## config.mk

```make
export PLATFORM = ihp-sg13g2
export DESIGN_NAME = gate_truth_table_sequencer_flat
export DESIGN_NICKNAME = d
export VERILOG_FILES = /design/src/rtl/gate_truth_table_sequencer_pkg.sv /design/src/rtl/gate_truth_table_sequencer_if.sv /design/src/rtl/gate_truth_table_sequencer_ref_model.sv /design/src/rtl/gate_truth_table_sequencer.sv /design/src/flat_wrapper.sv
export SDC_FILE = /design/constraint.sdc
export NUM_CORES = 1
export LEC_CHECK = 0
export BUFFER_PORTS_ARGS = -buffer_cell sg13g2_buf_2
export CAP_MARGIN = 0
export CORE_MARGIN = 20
export CORE_UTILIZATION = 50
export DETAILED_ROUTE_END_ITERATION = 12
export GPL_TIMING_DRIVEN = 0
export PLACE_DENSITY = 0.8
export SLEW_MARGIN = 20
export SYNTH_ARGS = -nofsm -noshare
export SYNTH_HDL_FRONTEND = slang
export SYNTH_SLANG_ARGS = --single-unit
```

## constraint.sdc

```tcl
create_clock -name clk -period 1.5 [get_ports clk]
set_input_delay 0.15 -clock clk [delete_from_list [all_inputs] [get_ports clk]]
set_output_delay 0.15 -clock clk [all_outputs]
set_load 0.02 [all_outputs]
```

## src/rtl/gate_truth_table_sequencer_pkg.sv

```systemverilog
// Shared types and constants for the gate truth-table sequencer:
// FSM state encoding and the gate-function codes carried on op.
package gate_tb_pkg;

    typedef enum logic [1:0] {
        IDLE  = 2'b00,
        DRIVE = 2'b01,
        DONE  = 2'b10
    } state_t;

    localparam logic [1:0] OP_AND  = 2'b00;
    localparam logic [1:0] OP_OR   = 2'b01;
    localparam logic [1:0] OP_XOR  = 2'b10;
    localparam logic [1:0] OP_NAND = 2'b11;

endpackage

```

## src/rtl/gate_truth_table_sequencer_if.sv

```systemverilog
// Bundle between the sequencer and its environment: sweep control,
// stimulus to the gate under test, and sweep results.
interface gate_truth_table_sequencer_if;

    logic       start;
    logic [1:0] op;
    logic       in0;
    logic       in1;
    logic       o;
    logic       busy;
    logic       done;
    logic       pass;
    logic [2:0] err_count;
    logic [3:0] fail_vec;

    // The environment requests sweeps and closes the loop through the gate.
    modport master (
        output start, op, o,
        input  in0, in1, busy, done, pass, err_count, fail_vec
    );

    modport slave (
        input  start, op, o,
        output in0, in1, busy, done, pass, err_count, fail_vec
    );

endinterface

```

## src/rtl/gate_truth_table_sequencer_ref_model.sv

```systemverilog
// Combinational golden model: the value a correct gate of function op
// produces for inputs {in1,in0}.
module gate_ref_model
    import gate_tb_pkg::*;
(
    input  logic [1:0] op,
    input  logic       in0,
    input  logic       in1,
    output logic       exp
);

    always_comb begin
        exp = 1'b0;
        case (op)
            OP_AND:  exp = in0 & in1;
            OP_OR:   exp = in0 | in1;
            OP_XOR:  exp = in0 ^ in1;
            OP_NAND: exp = ~(in0 & in1);
            default: exp = 1'b0;
        endcase
    end

endmodule

```

## src/rtl/gate_truth_table_sequencer.sv

```systemverilog
// Drives all four 2-input vectors into a gate under test, holding each for
// HOLD_CYCLES cycles, and checks the gate output against the latched function.
module gate_truth_table_sequencer
    import gate_tb_pkg::*;
#(
    parameter int unsigned HOLD_CYCLES = 100
)
(
    input  logic                          clk,
    input  logic                          rst_n,
    gate_truth_table_sequencer_if.slave   bus
);

    localparam logic [15:0] HOLD_LAST = 16'(HOLD_CYCLES - 1);

    state_t      r_state;
    logic [1:0]  r_op;
    logic [1:0]  r_idx;
    logic [15:0] r_hold;
    logic        r_in0;
    logic        r_in1;
    logic        r_busy;
    logic        r_done;
    logic        r_pass;
    logic [2:0]  r_err_count;
    logic [3:0]  r_fail_vec;

    logic        w_exp;
    logic        w_sample;
    logic        w_mismatch;

    gate_ref_model u_ref (
        .op  (r_op),
        .in0 (r_in0),
        .in1 (r_in1),
        .exp (w_exp)
    );

    // The gate output is judged only on the last cycle of each hold window,
    // giving the gate the whole window to settle.
    assign w_sample   = (r_hold == HOLD_LAST);
    assign w_mismatch = (bus.o != w_exp);

    always_ff @(posedge clk or negedge rst_n) begin
        if (!rst_n) begin
            r_state     <= IDLE;
            r_op        <= 2'b00;
            r_idx       <= 2'b00;
            r_hold      <= 16'd0;
            r_in0       <= 1'b0;
            r_in1       <= 1'b0;
            r_busy      <= 1'b0;
            r_done      <= 1'b0;
            r_pass      <= 1'b0;
            r_err_count <= 3'd0;
            r_fail_vec  <= 4'b0000;
        end else begin
            case (r_state)
                IDLE: begin
                    r_done <= 1'b0;
                    if (bus.start) begin
                        r_op        <= bus.op;
                        r_err_count <= 3'd0;
                        r_fail_vec  <= 4'b0000;
                        r_pass      <= 1'b0;
                        r_idx       <= 2'b00;
                        r_hold      <= 16'd0;
                        r_in0       <= 1'b0;
                        r_in1       <= 1'b0;
                        r_busy      <= 1'b1;
                        r_state     <= DRIVE;
                    end
                end
                DRIVE: begin
                    r_hold <= r_hold + 16'd1;
                    if (w_sample) begin
                        if (w_mismatch) begin
                            r_fail_vec[r_idx] <= 1'b1;
                            r_err_count       <= r_err_count + 3'd1;
                        end
                        if (r_idx != 2'd3) begin
                            r_idx          <= r_idx + 2'd1;
                            r_hold         <= 16'd0;
                            {r_in1, r_in0} <= r_idx + 2'd1;
                        end else begin
                            // Final vector: pass must include this last comparison.
                            r_state <= DONE;
                            r_done  <= 1'b1;
                            r_in0   <= 1'b0;
                            r_in1   <= 1'b0;
                            r_pass  <= (r_err_count == 3'd0) && !w_mismatch;
                        end
                    end
                end
                DONE: begin
                    r_done  <= 1'b0;
                    r_busy  <= 1'b0;
                    r_state <= IDLE;
                end
                default: begin
                    r_state <= IDLE;
                end
            endcase
        end
    end

    assign bus.in0       = r_in0;
    assign bus.in1       = r_in1;
    assign bus.busy      = r_busy;
    assign bus.done      = r_done;
    assign bus.pass      = r_pass;
    assign bus.err_count = r_err_count;
    assign bus.fail_vec  = r_fail_vec;

endmodule
```

## src/flat_wrapper.sv

```systemverilog
// flat-port wrapper written by rule: the top's interface ports become plain ports
module gate_truth_table_sequencer_flat import gate_tb_pkg::*;
#(
    parameter int unsigned HOLD_CYCLES = 100
)
  (clk, rst_n, bus_start, bus_op, bus_o, bus_in0, bus_in1, bus_busy, bus_done, bus_pass, bus_err_count, bus_fail_vec);
  gate_truth_table_sequencer_if bus_i ();
  input  logic clk;
  input  logic rst_n;
  input wire logic [$bits(bus_i.start)-1:0] bus_start;
  input wire logic [$bits(bus_i.op)-1:0] bus_op;
  input wire logic [$bits(bus_i.o)-1:0] bus_o;
  output wire logic [$bits(bus_i.in0)-1:0] bus_in0;
  output wire logic [$bits(bus_i.in1)-1:0] bus_in1;
  output wire logic [$bits(bus_i.busy)-1:0] bus_busy;
  output wire logic [$bits(bus_i.done)-1:0] bus_done;
  output wire logic [$bits(bus_i.pass)-1:0] bus_pass;
  output wire logic [$bits(bus_i.err_count)-1:0] bus_err_count;
  output wire logic [$bits(bus_i.fail_vec)-1:0] bus_fail_vec;
  assign bus_i.start = bus_start;
  assign bus_i.op = bus_op;
  assign bus_i.o = bus_o;
  assign bus_in0 = bus_i.in0;
  assign bus_in1 = bus_i.in1;
  assign bus_busy = bus_i.busy;
  assign bus_done = bus_i.done;
  assign bus_pass = bus_i.pass;
  assign bus_err_count = bus_i.err_count;
  assign bus_fail_vec = bus_i.fail_vec;
  gate_truth_table_sequencer #(.HOLD_CYCLES(HOLD_CYCLES)) u_core (.clk(clk), .rst_n(rst_n), .bus(bus_i));
endmodule
```

== Word level (Yosys, flattened, before mapping) ==
Index checks and enable logic that the tools add are counted.

* Bits in registers: 34
* Input bits: 6
* Output and inout bits: 12
* Logic and storage cells: 91

* Add/sub/neg operators: 3
* Order comparisons: 2
* Equal/unequal tests: 13
* Muxes and demuxes: 38
* Bitwise gates (word level): 5
* Reductions and logical operators: 19

{| class="wikitable"
|+ Operators with widths
! kind !! count
|-
| two-way mux 16 bit || 3
|-
| case mux 16 bit (2 select lines) || 1
|-
| adder 16 x 1 -> 16 bit (second input constant) || 1
|-
| equality test 16 x 7 -> 1 bit (second input constant) || 1
|-
| two-way mux 2 bit || 6
|-
| two-way mux 4 bit || 3
|-
| AND reduction 4 bit || 3
|-
| two-way mux 1 bit || 11
|-
| case mux 1 bit (2 select lines) || 5
|-
| two-way mux 3 bit || 3
|-
| AND reduction 3 bit || 3
|-
| case mux 2 bit (2 select lines) || 2
|-
| case mux 4 bit (2 select lines) || 1
|-
| equality test 2 bit (second input constant) || 3
|-
| != test 2 x 1 -> 1 bit (second input constant) || 3
|-
| != test 2 bit (second input constant) || 3
|-
| case mux 3 bit (2 select lines) || 1
|-
| AND reduction 2 bit || 3
|-
| nonzero test 2 bit || 3
|-
| equality test 2 x 1 -> 1 bit (second input constant) || 2
|-
| logical NOT 2 bit || 2
|-
| bitwise OR 4 bit || 1
|-
| case mux 1 bit (4 select lines) || 1
|-
| adder 3 x 1 -> 3 bit (second input constant) || 1
|-
| other kinds (13) || 14
|}

== Longest topological paths before layout ==
Gate-level depths: netlist (run 1).

* Depth in word-level cells: 9
* Depth in mapped cells: 7
* Gate-level depth less buffers: 5

== Modules after synthesis ==
From an unflattened synthesis (run 1), not the netlist that was laid out.

* Cells, all modules: 213
* Area, all modules: 3365.5 um^2

{| class="wikitable"
|+ By module, submodules not included
! module !! instances !! cells an instance !! area an instance (um^2) !! sequential area each (um^2)
|-
| gate_truth_table_sequencer || 1 || 207 || 3309.3 || 1665.6
|-
| gate_ref_model || 1 || 6 || 56.2 || 0.0
|}

== Least setup slack after synthesis (run 1) ==
OpenSTA, ideal clock, no wires.

* Path kind: register to register
* From: register u_core.r_hold[0]
* To: register u_core.r_hold[15]
* Setup time: 0.118 ns
* Arrival time: 1.238 ns
* Data required time: 1.382 ns
* Slack: 0.144 ns
* Stages on the path, launching flop included: 6
* Path buffers: 0
* Period minus slack after synthesis: 1.356 ns
* Cell sequence: dfrbpq_1 nand4_1 nor4_2 and3_1 nand4_1 mux2_1

* Cells in the longest elaborated chain, start to end: 4
* Elaborated cells between the ends (all ways): 5
* Those cells by class: add/sub (1); eq/ne (1); mux (3)

{| class="wikitable"
|+ RTL lines
! item !! line !! source
|-
| start: declaration || gate_truth_table_sequencer.sv:19 || <nowiki>logic [15:0] r_hold;</nowiki>
|-
| start signal: assignment || gate_truth_table_sequencer.sv:75 || <nowiki>r_hold <= r_hold + 16'd1;</nowiki>
|-
| adder 16 x 1 -> 16 bit || gate_truth_table_sequencer.sv:75 ||
|-
| two-way mux 16 bit || gate_truth_table_sequencer.sv:81 || <nowiki>if (r_idx != 2'd3) begin</nowiki>
|-
| two-way mux 16 bit (*) || gate_truth_table_sequencer.sv:76 || <nowiki>if (w_sample) begin</nowiki>
|-
| case mux 16 bit (2 select lines) (*) || gate_truth_table_sequencer.sv:58 || <nowiki>case (r_state)</nowiki>
|}

Mark *: on every way between the ends. The rest lies on a longest branch, timed or not.
A chain may end at the register's enable or synchronous reset.

== Final worst setup path (run 1) ==
* From: register u_core.r_state[0]
* To: register u_core.r_err_count[0] (netlist: u_core.bus.err_count[0])

* Cells in the longest elaborated chain, start to end: 3
* Elaborated cells between the ends (all ways): 8
* Those cells by class: eq/ne (4); mux (1); reduce/logical (3)

{| class="wikitable"
|+ RTL lines
! item !! line !! source
|-
| start: declaration || gate_truth_table_sequencer.sv:16 || <nowiki>state_t r_state;</nowiki>
|-
| start signal: assignment || gate_truth_table_sequencer.sv:46 || <nowiki>r_state <= IDLE;</nowiki>
|-
| start signal: assignment || gate_truth_table_sequencer.sv:71 || <nowiki>r_state <= DRIVE;</nowiki>
|-
| start signal: assignment || gate_truth_table_sequencer.sv:87 || <nowiki>r_state <= DONE;</nowiki>
|-
| equality test 2 x 1 -> 1 bit / logical NOT 2 bit (equally long branches) || gate_truth_table_sequencer.sv:58 ||
|-
| != test 2 x 1 -> 1 bit (no source line), or another cell as far along || n/a ||
|-
| AND reduction 4 bit (no source line) || n/a ||
|-
| end signal: assignment || gate_truth_table_sequencer.sv:79 || <nowiki>r_err_count <= r_err_count + 3'd1;</nowiki>
|-
| end: declaration || gate_truth_table_sequencer.sv:25 || <nowiki>logic [2:0] r_err_count;</nowiki>
|}

Parallel ways exist; a longest one is shown, timed or not.

==> key figures, run 1 <==
Synthesis
  – Syn Inst Count: ~200
  – Post-Syn Area: 3253 um2
  – Post-synth top area share: 0.5120
  – Ys flop type: dfrbpq_1
  – Unique masters post-synth: 29
  – Yosys warning total: 1
  – Seq cells post-synth: 34
  – Syn Nets: around 200
  – Area contributors post-synth: dfrbpq_1, o21ai_1, nand2_1
  – Syn Area/Cell: roughly 17 um2
  – Post-synth top area cell: dfrbpq_1
  – Register area share after synthesis: 0.5120
  – Synth cell count leaders: dfrbpq_1, o21ai_1, nand2_1
  – Top-count cell post-synth: dfrbpq_1

Worst setup path
  – Critical Path End Type: register
  – Critical path class: register to register
  – Worst Path Max Fanout: 8
  – Critical path required time: approximately 1.6 ns
  – Reg2Reg Depth: 9
  – Reg2reg setup slack: 0.09 ns
  – Worst r2r src: u_core.r_state[0]
  – Reg2reg end: u_core.bus.err_count[0]
  – WP data arrival: approximately 1.5 ns
  – Startpoint Class: register

Finish
  – Design area: 3721 um2
  – Ratio of cells with drive above 1 in the final layout: 0.1463
  – Non-Filler Instances: 246
  – Fin nets: 248
  – Diodes inserted: 0
  – Fillers: roughly 320
  – Layout area overhead: 14.39%

Placement
  – DP Wirelength: about 4.4 mm
  – Placed cell count: 225
  – Placer Congestion: about 0.46
  – I/O Buffers: 17
  – Post-placement cell area: about 3500 um2
  – Pre-CTS setup slack: -0.06903 ns

Min path
  – Worst hold path class: primary input to register
  – WHS Path Cells: 2
  – Hold path endpoint: u_core.r_op[0]
  – Hold Crit Start: bus_op[0]

Power
  – Power, Total: between 1.5 and 2 mW
  – Int Power: between 1 and 1.5 mW
  – Switching Fraction: 0.1456
  – Gate power share: 0.019
  – Peak VDD IR: around 3100 uV
  – Psw: 242.9 uW
  – Leakage: 163.3 nW
  – Power per cell area: between 400 and 500 nW/um2
  – Share of total power in the clock network: 0.270
  – Reg power frac: 0.711

STA
  – Fin crit share: 0.9405
  – Minimum clock period: 1.411 ns
  – Relative slew slack: 0.8735
  – Fin worst setup slack: 0.08926 ns
  – RSZ-0062 raised after global routing: no
  – Max Slew Vio Count: 0
  – # setup viols final: 0
  – Tightest hold margin: roughly 0.12 ns
  – Setup Skew: between 0.003 and 0.004 ns
  – Max Freq: 0.7088 GHz
  – Slew @ Worst Pin: between 0.3 and 0.4 ns
  – Max-fanout violation count: 0
  – Fin. Hold Viols: 0

Clock tree
  – Worst-path clk slew: roughly 0.04 ns
  – CTS sink count: 34
  – H-tree Lvls: 3
  – Clk Latency, worst-skew pair: between 0.2 and 0.25 ns
  – CTS tree: built
  – Clock buffer depth: 2
  – CTS Hold Bufs: 0
  – Clock root buffer: buf_4
  – CTS Buf Count: 9

Die
  – Die Span Y: 120.7 um
  – N_taps: 0
  – Full die area: 14,560 um2
  – # rows: 20
  – Core area: ~6100 um2
  – I/O Pins: 18
  – Starting Density: 0.5368
  – Die width: 120.7 um

Run status
  – Outcome: finished, final reports clean

Global route
  – Initial antenna violation count: 0
  – Total global-route track usage: 0.05921
  – First-pass GRT wire length: approximately 9.4 mm
  – Number of global-route vias before repair: roughly 1,600
  – Grt ovf: 0
  – Largest net degree at the start of global routing: 9

Flow run
  – Max cap viols: 0

Drt
  – Vias: 1,601
  – Total wire length: around 6 mm
  – Routed wire per std cell: ~24 um
  – Vias/cell: 6.508
  – Drc violations: 0
  – First DRT Iteration DRCs: 85
  – Metal3 wire len: around 2.6 mm
  – Metal4 Wirelength: 134 um
  – DRT Metal2 WL: between 3 and 4 mm
  – Antenna-violating nets left: 0
  – First-pass DRT Iterations: 4
[area by class of cell]
| cell class | count | area [um2] | area share |
|---|---|---|---|
| Multi-Input combinational cell | 143 | 1475 | 0.3964 |
| Timing Repair Buffer | 35 | 297.6 | 0.07996 |
| Clock inverter | 6 | 32.66 | 0.008776 |
| Clock buffer | 9 | 130.6 | 0.03510 |
| Sequential cell | 34 | 1666 | 0.4476 |
| Buffer | 5 | 43.55 | 0.01170 |
| Inverter | 14 | 76.20 | 0.02048 |
[layer usage]
layer,vias to the layer above,share of wire,track usage
Metal5,-,0.0057,0
Metal3,55,0.43,0.09407
Metal2,720,0.54,0.1496
Metal1,815,-,-
Metal4,11,0.022,0
[cells in the final DEF (no fill, tap or decap)]
master,n
mux2_1,7
and2_1,4
nor4_1,5
nand4_1,8
buf_2,20
nor3_2,1
o21ai_1,21
and3_1,3
or4_1,1
buf_1,18
a22oi_1,5
nand3_1,9
nor4_2,1
nand3b_1,2
nor2_2,2
dfrbpq_1,34
a221oi_1,1
a21oi_1,6
and4_1,3
nor2b_1,4
xor2_1,3
nand2_1,18
buf_4,11
nor2_1,12
or2_1,2
mux2_2,1
xnor2_1,2
nand2b_1,6
a21o_1,8
nor3_1,8
inv_1,20
[timing repair]
| item | CTS | global route |
|---|---|---|
| setup endpoints to repair | 6 | 7 |
| pin swaps | 2 | 2 |
| gates resized for setup | 1 | 2 |
| setup buffers | 4 | 2 |
[flip-flops by register name, summed over array words and instances, names as in the netlist]
name / count
u_core.bus.in0: 1
u_core.bus.err_count: 3
u_core.bus.busy: 1
u_core.bus.fail_vec: 4
u_core.r_idx: 2
u_core.r_hold: 16
u_core.r_op: 2
u_core.r_state: 2
u_core.bus.pass: 1
u_core.bus.done: 1
u_core.bus.in1: 1
[through the flow]
| stage | TNS (ns) | utilization |
|---|---|---|
| after floorplan | 0 | - |
| after CTS | 0 | 0.6102 |
| after detailed placement | -0.2008 | 0.5766 |
| after global placement | -0.04527 | 0.5623 |
| final | 0 | 0.6141 |
| after global routing | 0 | 0.6141 |
[power groups by stage]
stage	clock network, mW	registers [mW]	logic, mW
after detailed placement	0	1.20	0.0305
final	0.451	1.19	0.0314
after CTS	0.460	1.19	0.0308
after global routing	0.499	1.18	0.0344
after floorplan	0	1.20	0.00825
after global placement	0	1.20	0.0260
[how the worst max path moves through the flow]
stage	startpoint	end	depth (start not counted)
final	u_core.r_state[0]	u_core.bus.err_count[0]	9
after global routing	u_core.r_hold[0]	u_core.r_hold[12]	7
after CTS	u_core.r_state[0]	u_core.bus.err_count[0]	9
after detailed placement	u_core.r_hold[0]	u_core.r_hold[15]	5
after global placement	u_core.r_hold[0]	u_core.r_hold[15]	5
after floorplan	u_core.r_hold[0]	u_core.r_hold[15]	5
[cells by family (layout without fill, tap and decap cells)]
kind of cell / count (synthesis) / after routing / share of synthesized area
compound gates: 41 / 41 / 0.1277
flops: 34 / 34 / 0.5120
buf+inv: 19 / 69 / 0.03681
mux: 8 / 8 / 0.04518
simple gates: 89 / 89 / 0.2560
xor+xnor: 5 / 5 / 0.02231
[worst max-delay path, stage by stage, from the launching register on]
cell      delay [ns]
dfrbpq_1        0.17
buf_1           0.08
buf_2           0.13
inv_1           0.10
nor2_2          0.11
buf_2           0.16
nand4_1         0.17
nand4_1         0.10
buf_4           0.12
mux2_1          0.16
Power figures use the tool's default switching activity.
==> inputs of run 2 (changes only) <==
- CORE_UTILIZATION: 50 -> 40
- CTS_CLUSTER_DIAMETER: not set -> 40
- PLACE_DENSITY: 0.8 -> 0.68
==> run 2 against run 1 <==
Against the previous run: worst hold slack got worse by 0.0044 ns; sequential share of layout area decreased by 0.41 points; die area increased by 16%; via count increased by 0.50%; clock skew increased by 0.0011 ns; non-clock buffer count increased by 1; fmax increased by 0.59%; critical path type unchanged; critical endpoint unchanged; highest routed layer is now Metal4.
==> key figures, run 2 (same netlist as run 1, synthesis figures left out) <==
STA
  – Fin. Hold Viols: 0
  – Slew @ Worst Pin: ~0.33 ns
  – Tightest hold margin: ~0.12 ns
  – # setup viols final: 0
  – RSZ-0062 raised after global routing: no
  – Fin crit share: 0.9350
  – Max Slew Vio Count: 0
  – Fin worst setup slack: 0.09756 ns
  – Setup Skew: about 0.0046 ns
  – Relative slew slack: 0.8692
  – Final setup TNS: 0 ns
  – Max-fanout violation count: 0
  – Max Freq: around 0.71 GHz
  – Minimum clock period: approximately 1.4 ns

Worst setup path
  – WP data arrival: about 1.5 ns
  – Critical Path End Type: register
  – Critical path class: register to register
  – Critical path required time: about 1.6 ns
  – Reg2reg setup slack: slightly below 0.1 ns
  – Worst Path Max Fanout: 5
  – Most used cell, CP: nand4_1
  – Cells along the critical path: nor4_1 > nand4_1 > nand2_2 > nand4_1 > buf_4 > mux2_1
  – Startpoint Class: register
  – CP delay by family, top: simple AND/OR/NAND/NOR gates
  – Worst path buffer plus inverter count: 1
  – Crit-path max cell delay: 0.32 ns
  – Slowest stage cell on the critical path: nand4_1

Finish
  – Most frequent cells in the layout: dfrbpq_1, buf_2, o21ai_1
  – Max reg flops: 16
  – Fillers: 474
  – Layout area overhead: 15.45%
  – Final Core Density: 0.4813
  – Footprint of the multi-input gates: about 1500 um2
  – Fin nets: ~250
  – Diodes inserted: 0
  – Largest Register: u_core.r_hold
  – Ratio of cells with drive above 1 in the final layout: 0.1741
  – Commonest non-fill, non-tap cell in the layout: dfrbpq_1
  – FF+latch area: around 1700 um2

Global route
  – Grt ovf: 0
  – Number of global-route vias before repair: 1,658
  – Total global-route track usage: 0.05309
  – Initial antenna violation count: 0
  – First-pass GRT wire length: between 10 and 15 mm
  – Largest net degree at the start of global routing: 9

Die
  – # rows: 23
  – N_taps: 0
  – I/O Pins: 18
  – Starting Density: 0.4169
  – Full die area: ~17,000 um2
  – Die Span Y: between 100 and 150 um
  – Die width: about 130 um
  – Core area: roughly 7800 um2

Clock tree
  – Clock buffer depth: 2
  – CTS Hold Bufs: 0
  – Worst-path clk slew: 0.04 ns
  – CTS Buf Count: 9
  – CTS sink count: 34
  – CTS tree: built
  – H-tree Lvls: 3
  – Clock root buffer: buf_4
  – Clk Latency, worst-skew pair: 0.22 ns

Drt
  – Routed wire per std cell: between 20 and 30 um
  – Vias/cell: approximately 6.5
  – First-pass DRT Iterations: 4
  – First DRT Iteration DRCs: 92
  – Antenna-violating nets left: 0
  – Total wire length: approximately 6.3 mm
  – Vias: approximately 1,600
  – Drc violations: 0

Power
  – Psw: 244.3 uW
  – Leakage: approximately 270 nW
  – Peak VDD IR: 3856 uV
  – Int Power: approximately 1.4 mW
  – Reg power frac: 0.710
  – Share of total power in the clock network: 0.271
  – Switching Fraction: 0.1463
  – Power per cell area: 444.6 nW/um2
  – Gate power share: 0.018
  – Power, Total: 1.670 mW

Placement
  – I/O Buffers: 17
  – DP Wirelength: roughly 4.6 mm
  – Pre-CTS setup slack: -0.1529 ns
  – Placer Congestion: a little over 0.5

Min path
  – Worst hold path class: primary input to register

Run status
  – Outcome: finished, final reports clean

Flow run
  – Max cap viols: 0
-- run 2: per-layer routing --
layer / wire, um / GRT usage
Metal2: 3362 / 0.1342
Metal5: 0 / 0
Metal4: 118 / 0
Metal3: 2812 / 0.08451
-- run 2: cell type report --
class,count,share of cell area
clock inverters,6,0.008696
plain buffers,5,0.01159
flip-flops and latches,34,0.4435
multi-input cells,143,0.3981
inverters,14,0.02077
clock buffers,9,0.03478
repair buffers,36,0.08261
-- run 2: power groups by stage --
stage | combinational [mW] | clock, mW | sequential (mW)
floorplan | 0.00825 | 0 | 1.20
global placement | 0.0264 | 0 | 1.20
detailed placement | 0.0308 | 0 | 1.20
CTS | 0.0310 | 0.466 | 1.19
global route | 0.0344 | 0.508 | 1.19
finish | 0.0307 | 0.453 | 1.19
-- run 2: worst paths after layout --
path / from / to / cells after the start
setup reg to reg: u_core.r_hold[8] / u_core.bus.err_count[0] / 6
hold / removal: bus_op[0] / u_core.r_op[0] / 2
hold reg to reg: u_core.bus.fail_vec[2] / u_core.bus.fail_vec[2] / 2
min in group asynchronous: rst_n / u_core.bus.pass / 2
max in group asynchronous: rst_n / u_core.bus.fail_vec[3] / 3
setup / recovery: u_core.r_hold[8] / u_core.bus.err_count[0] / 6
-- run 2: repair_timing --
| item | in CTS | in global routing |
|---|---|---|
| gates resized for setup | 1 | 8 |
| setup buffers | 3 | 4 |
| setup endpoints to repair | 8 | 21 |
| pin swaps | 2 | 1 |
| gates cloned | 0 | 0 |
-- run 2: per-stage QoR --
step                      std cells  instance area (um2)
after global placement          213                 3407
final                           247                 3756
after floorplan                 196                 3253
after detailed placement        225                 3495
after global routing            247                 3756
after CTS                       243                 3690
==> inputs of run 3 (changes only) <==
- CTS_BUF_LIST: not set -> sg13g2_buf_8
==> run 3 against run 2 <==
Against the previous run: die area unchanged; cell area is 1.8% higher; register-to-register slack hardly changed; via count shrank 0.62%; sequential power barely moved; count of clock-buffer cells in the layout is the same; largest power group unchanged; critical path depth is the same; wire length decreased by 0.29%; clock power up 58%.
==> key figures, run 3 (same netlist as run 1, synthesis figures left out) <==
Worst setup path
  – Most used cell, CP: nand4_1
  – Critical Path End Type: register
  – Worst setup startpoint: u_core.r_hold[4]
  – Slowest stage cell on the critical path: nand4_1
  – Critical path class: register to register
  – Reg2reg setup slack: between 0.09 and 0.1 ns
  – Critical path required time: about 1.6 ns
  – Crit-path max cell delay: 0.33 ns
  – Reg2reg end: u_core.bus.err_count[0]
  – Cells along the critical path: nor4_1 > nand4_1 > nand2_2 > nand4_1 > buf_4 > mux2_1
  – Reg2Reg Depth: 6
  – Worst r2r src: u_core.r_hold[4]
  – Worst path buffer plus inverter count: 1
  – Startpoint Class: register
  – CP delay by family, top: simple AND/OR/NAND/NOR gates
  – WP data arrival: between 1 and 1.5 ns
  – Worst Path Max Fanout: 5

Placement
  – Placer Congestion: 0.5037
  – DP Wirelength: 4.621 mm
  – I/O Buffers: 17

Die
  – Die Span Y: approximately 130 um
  – # rows: 23
  – Starting Density: 0.4169
  – Core area: about 8000 um2
  – N_taps: 0
  – I/O Pins: 18
  – Die width: about 130 um
  – Full die area: between 15,000 and 20,000 um2

Drt
  – First DRT Iteration DRCs: about 120
  – First-pass DRT Iterations: 4
  – Antenna-violating nets left: 0
  – Vias/cell: around 6.5
  – Total wire length: roughly 6.3 mm
  – Routed wire per std cell: about 25 um
  – Drc violations: 0
  – Vias: about 1,600
  – Metal4 Wirelength: about 120 um
  – DRT Metal2 WL: 3.345 mm
  – Metal3 wire len: between 2 and 3 mm

STA
  – RSZ-0062 raised after global routing: no
  – Fin crit share: 0.9396
  – Max Slew Vio Count: 0
  – Slew @ Worst Pin: 0.3489 ns
  – # setup viols final: 0
  – Max Freq: roughly 0.71 GHz
  – Setup Skew: slightly below 0.004 ns
  – Tightest hold margin: around 0.18 ns
  – Minimum clock period: around 1.4 ns
  – Max-fanout violation count: 0
  – Relative slew slack: 0.8608
  – Fin. Hold Viols: 0

Finish
  – Layout area overhead: 17.57%
  – Max reg flops: 16
  – Largest Register: u_core.r_hold
  – Diodes inserted: 0
  – Ratio of cells with drive above 1 in the final layout: 0.1660
  – Fin nets: 249
  – Commonest non-fill, non-tap cell in the layout: dfrbpq_1
  – Fillers: between 400 and 500
  – Most frequent cells in the layout: dfrbpq_1, buf_2, o21ai_1

Clock tree
  – Worst-path clk slew: 0.03 ns
  – CTS tree: built
  – CTS sink count: 34
  – Clk Latency, worst-skew pair: roughly 0.17 ns
  – CTS Buf Count: 9
  – Clock buffer depth: 2
  – Clock root buffer: buf_8
  – H-tree Lvls: 3

Global route
  – Number of global-route vias before repair: 1,669
  – Total global-route track usage: 0.05404
  – First-pass GRT wire length: around 10 mm
  – Largest net degree at the start of global routing: 9
  – Grt ovf: 0
  – Initial antenna violation count: 0

Power
  – Power per cell area: 506.0 nW/um2
  – Power, Total: a little under 2 mW
  – Leakage: about 270 nW
  – Peak VDD IR: between 4000 and 5000 uV

Min path
  – Hold path endpoint: u_core.r_op[1]
  – Worst hold path class: primary input to register
  – WHS Path Cells: 2
  – Hold Crit Start: bus_op[1]

Flow run
  – Max cap viols: 0

Run status
  – Outcome: finished, final reports clean
run 3: cell count changes in the layout (fill, tap and decap cells not counted):
cell and change:
buf_4 -9, nor4_2 -1, buf_8 +9, nor4_1 +1, inv_1 +1, inv_2 -1
run 3: worst max-delay path by stage:
stage | to | cells after the start
3_5_place_dp | u_core.bus.err_count[0] | 8
5_1_grt | u_core.bus.fail_vec[0] | 9
3_3_place_gp | u_core.bus.err_count[0] | 6
6_report | u_core.bus.err_count[0] | 6
2_1_floorplan | u_core.r_hold[15] | 5
4_1_cts | u_core.bus.err_count[0] | 9
run 3: power breakdown:
part | internal (mW) | switching, mW
logic | 0.00986 | 0.0208
clock network | 0.452 | 0.263
registers | 1.19 | 0.00221
run 3: final cells by class:
class                           count  area (um2)  area share
Sequential cell                    34        1666      0.4355
Timing Repair Buffer               36       310.3     0.08112
Clock buffer                        9       212.3     0.05550
Buffer                              5       43.55     0.01139
Clock inverter                      6       32.66    0.008539
Multi-Input combinational cell    143        1484      0.3880
Inverter                           14       76.20     0.01992
run 3: timing repair:
item | in CTS | in global routing
resized for setup | 1 | 6
setup buffers | 3 | 4
hold buffers | 0 | 0
setup endpoints to repair | 8 | 21
pin swaps | 2 | 1
run 3: through the flow:
stage | instances | util | cell area (um2) | setup WS [ns] | TNS (ns)
3_5_place_dp | 225 | 0.4478 | 3495 | -0.1529 | -0.7609
6_report | 247 | 0.4901 | 3825 | 0.09062 | 0
4_1_cts | 243 | 0.4834 | 3772 | 0.007026 | 0
2_1_floorplan | 196 | - | 3253 | 0.1443 | 0
5_1_grt | 247 | 0.4901 | 3825 | 0.006087 | 0
3_3_place_gp | 213 | 0.4366 | 3407 | -0.02071 | -0.04516
run 3: routing by layer:
metal | track usage | vias up | share of wire
Metal5 | 0 | - | 0
Metal4 | 0.0008267 | 0 | 0.018
Metal3 | 0.08533 | 31 | 0.45
Metal2 | 0.1367 | 745 | 0.53
Metal1 | - | 823 | -
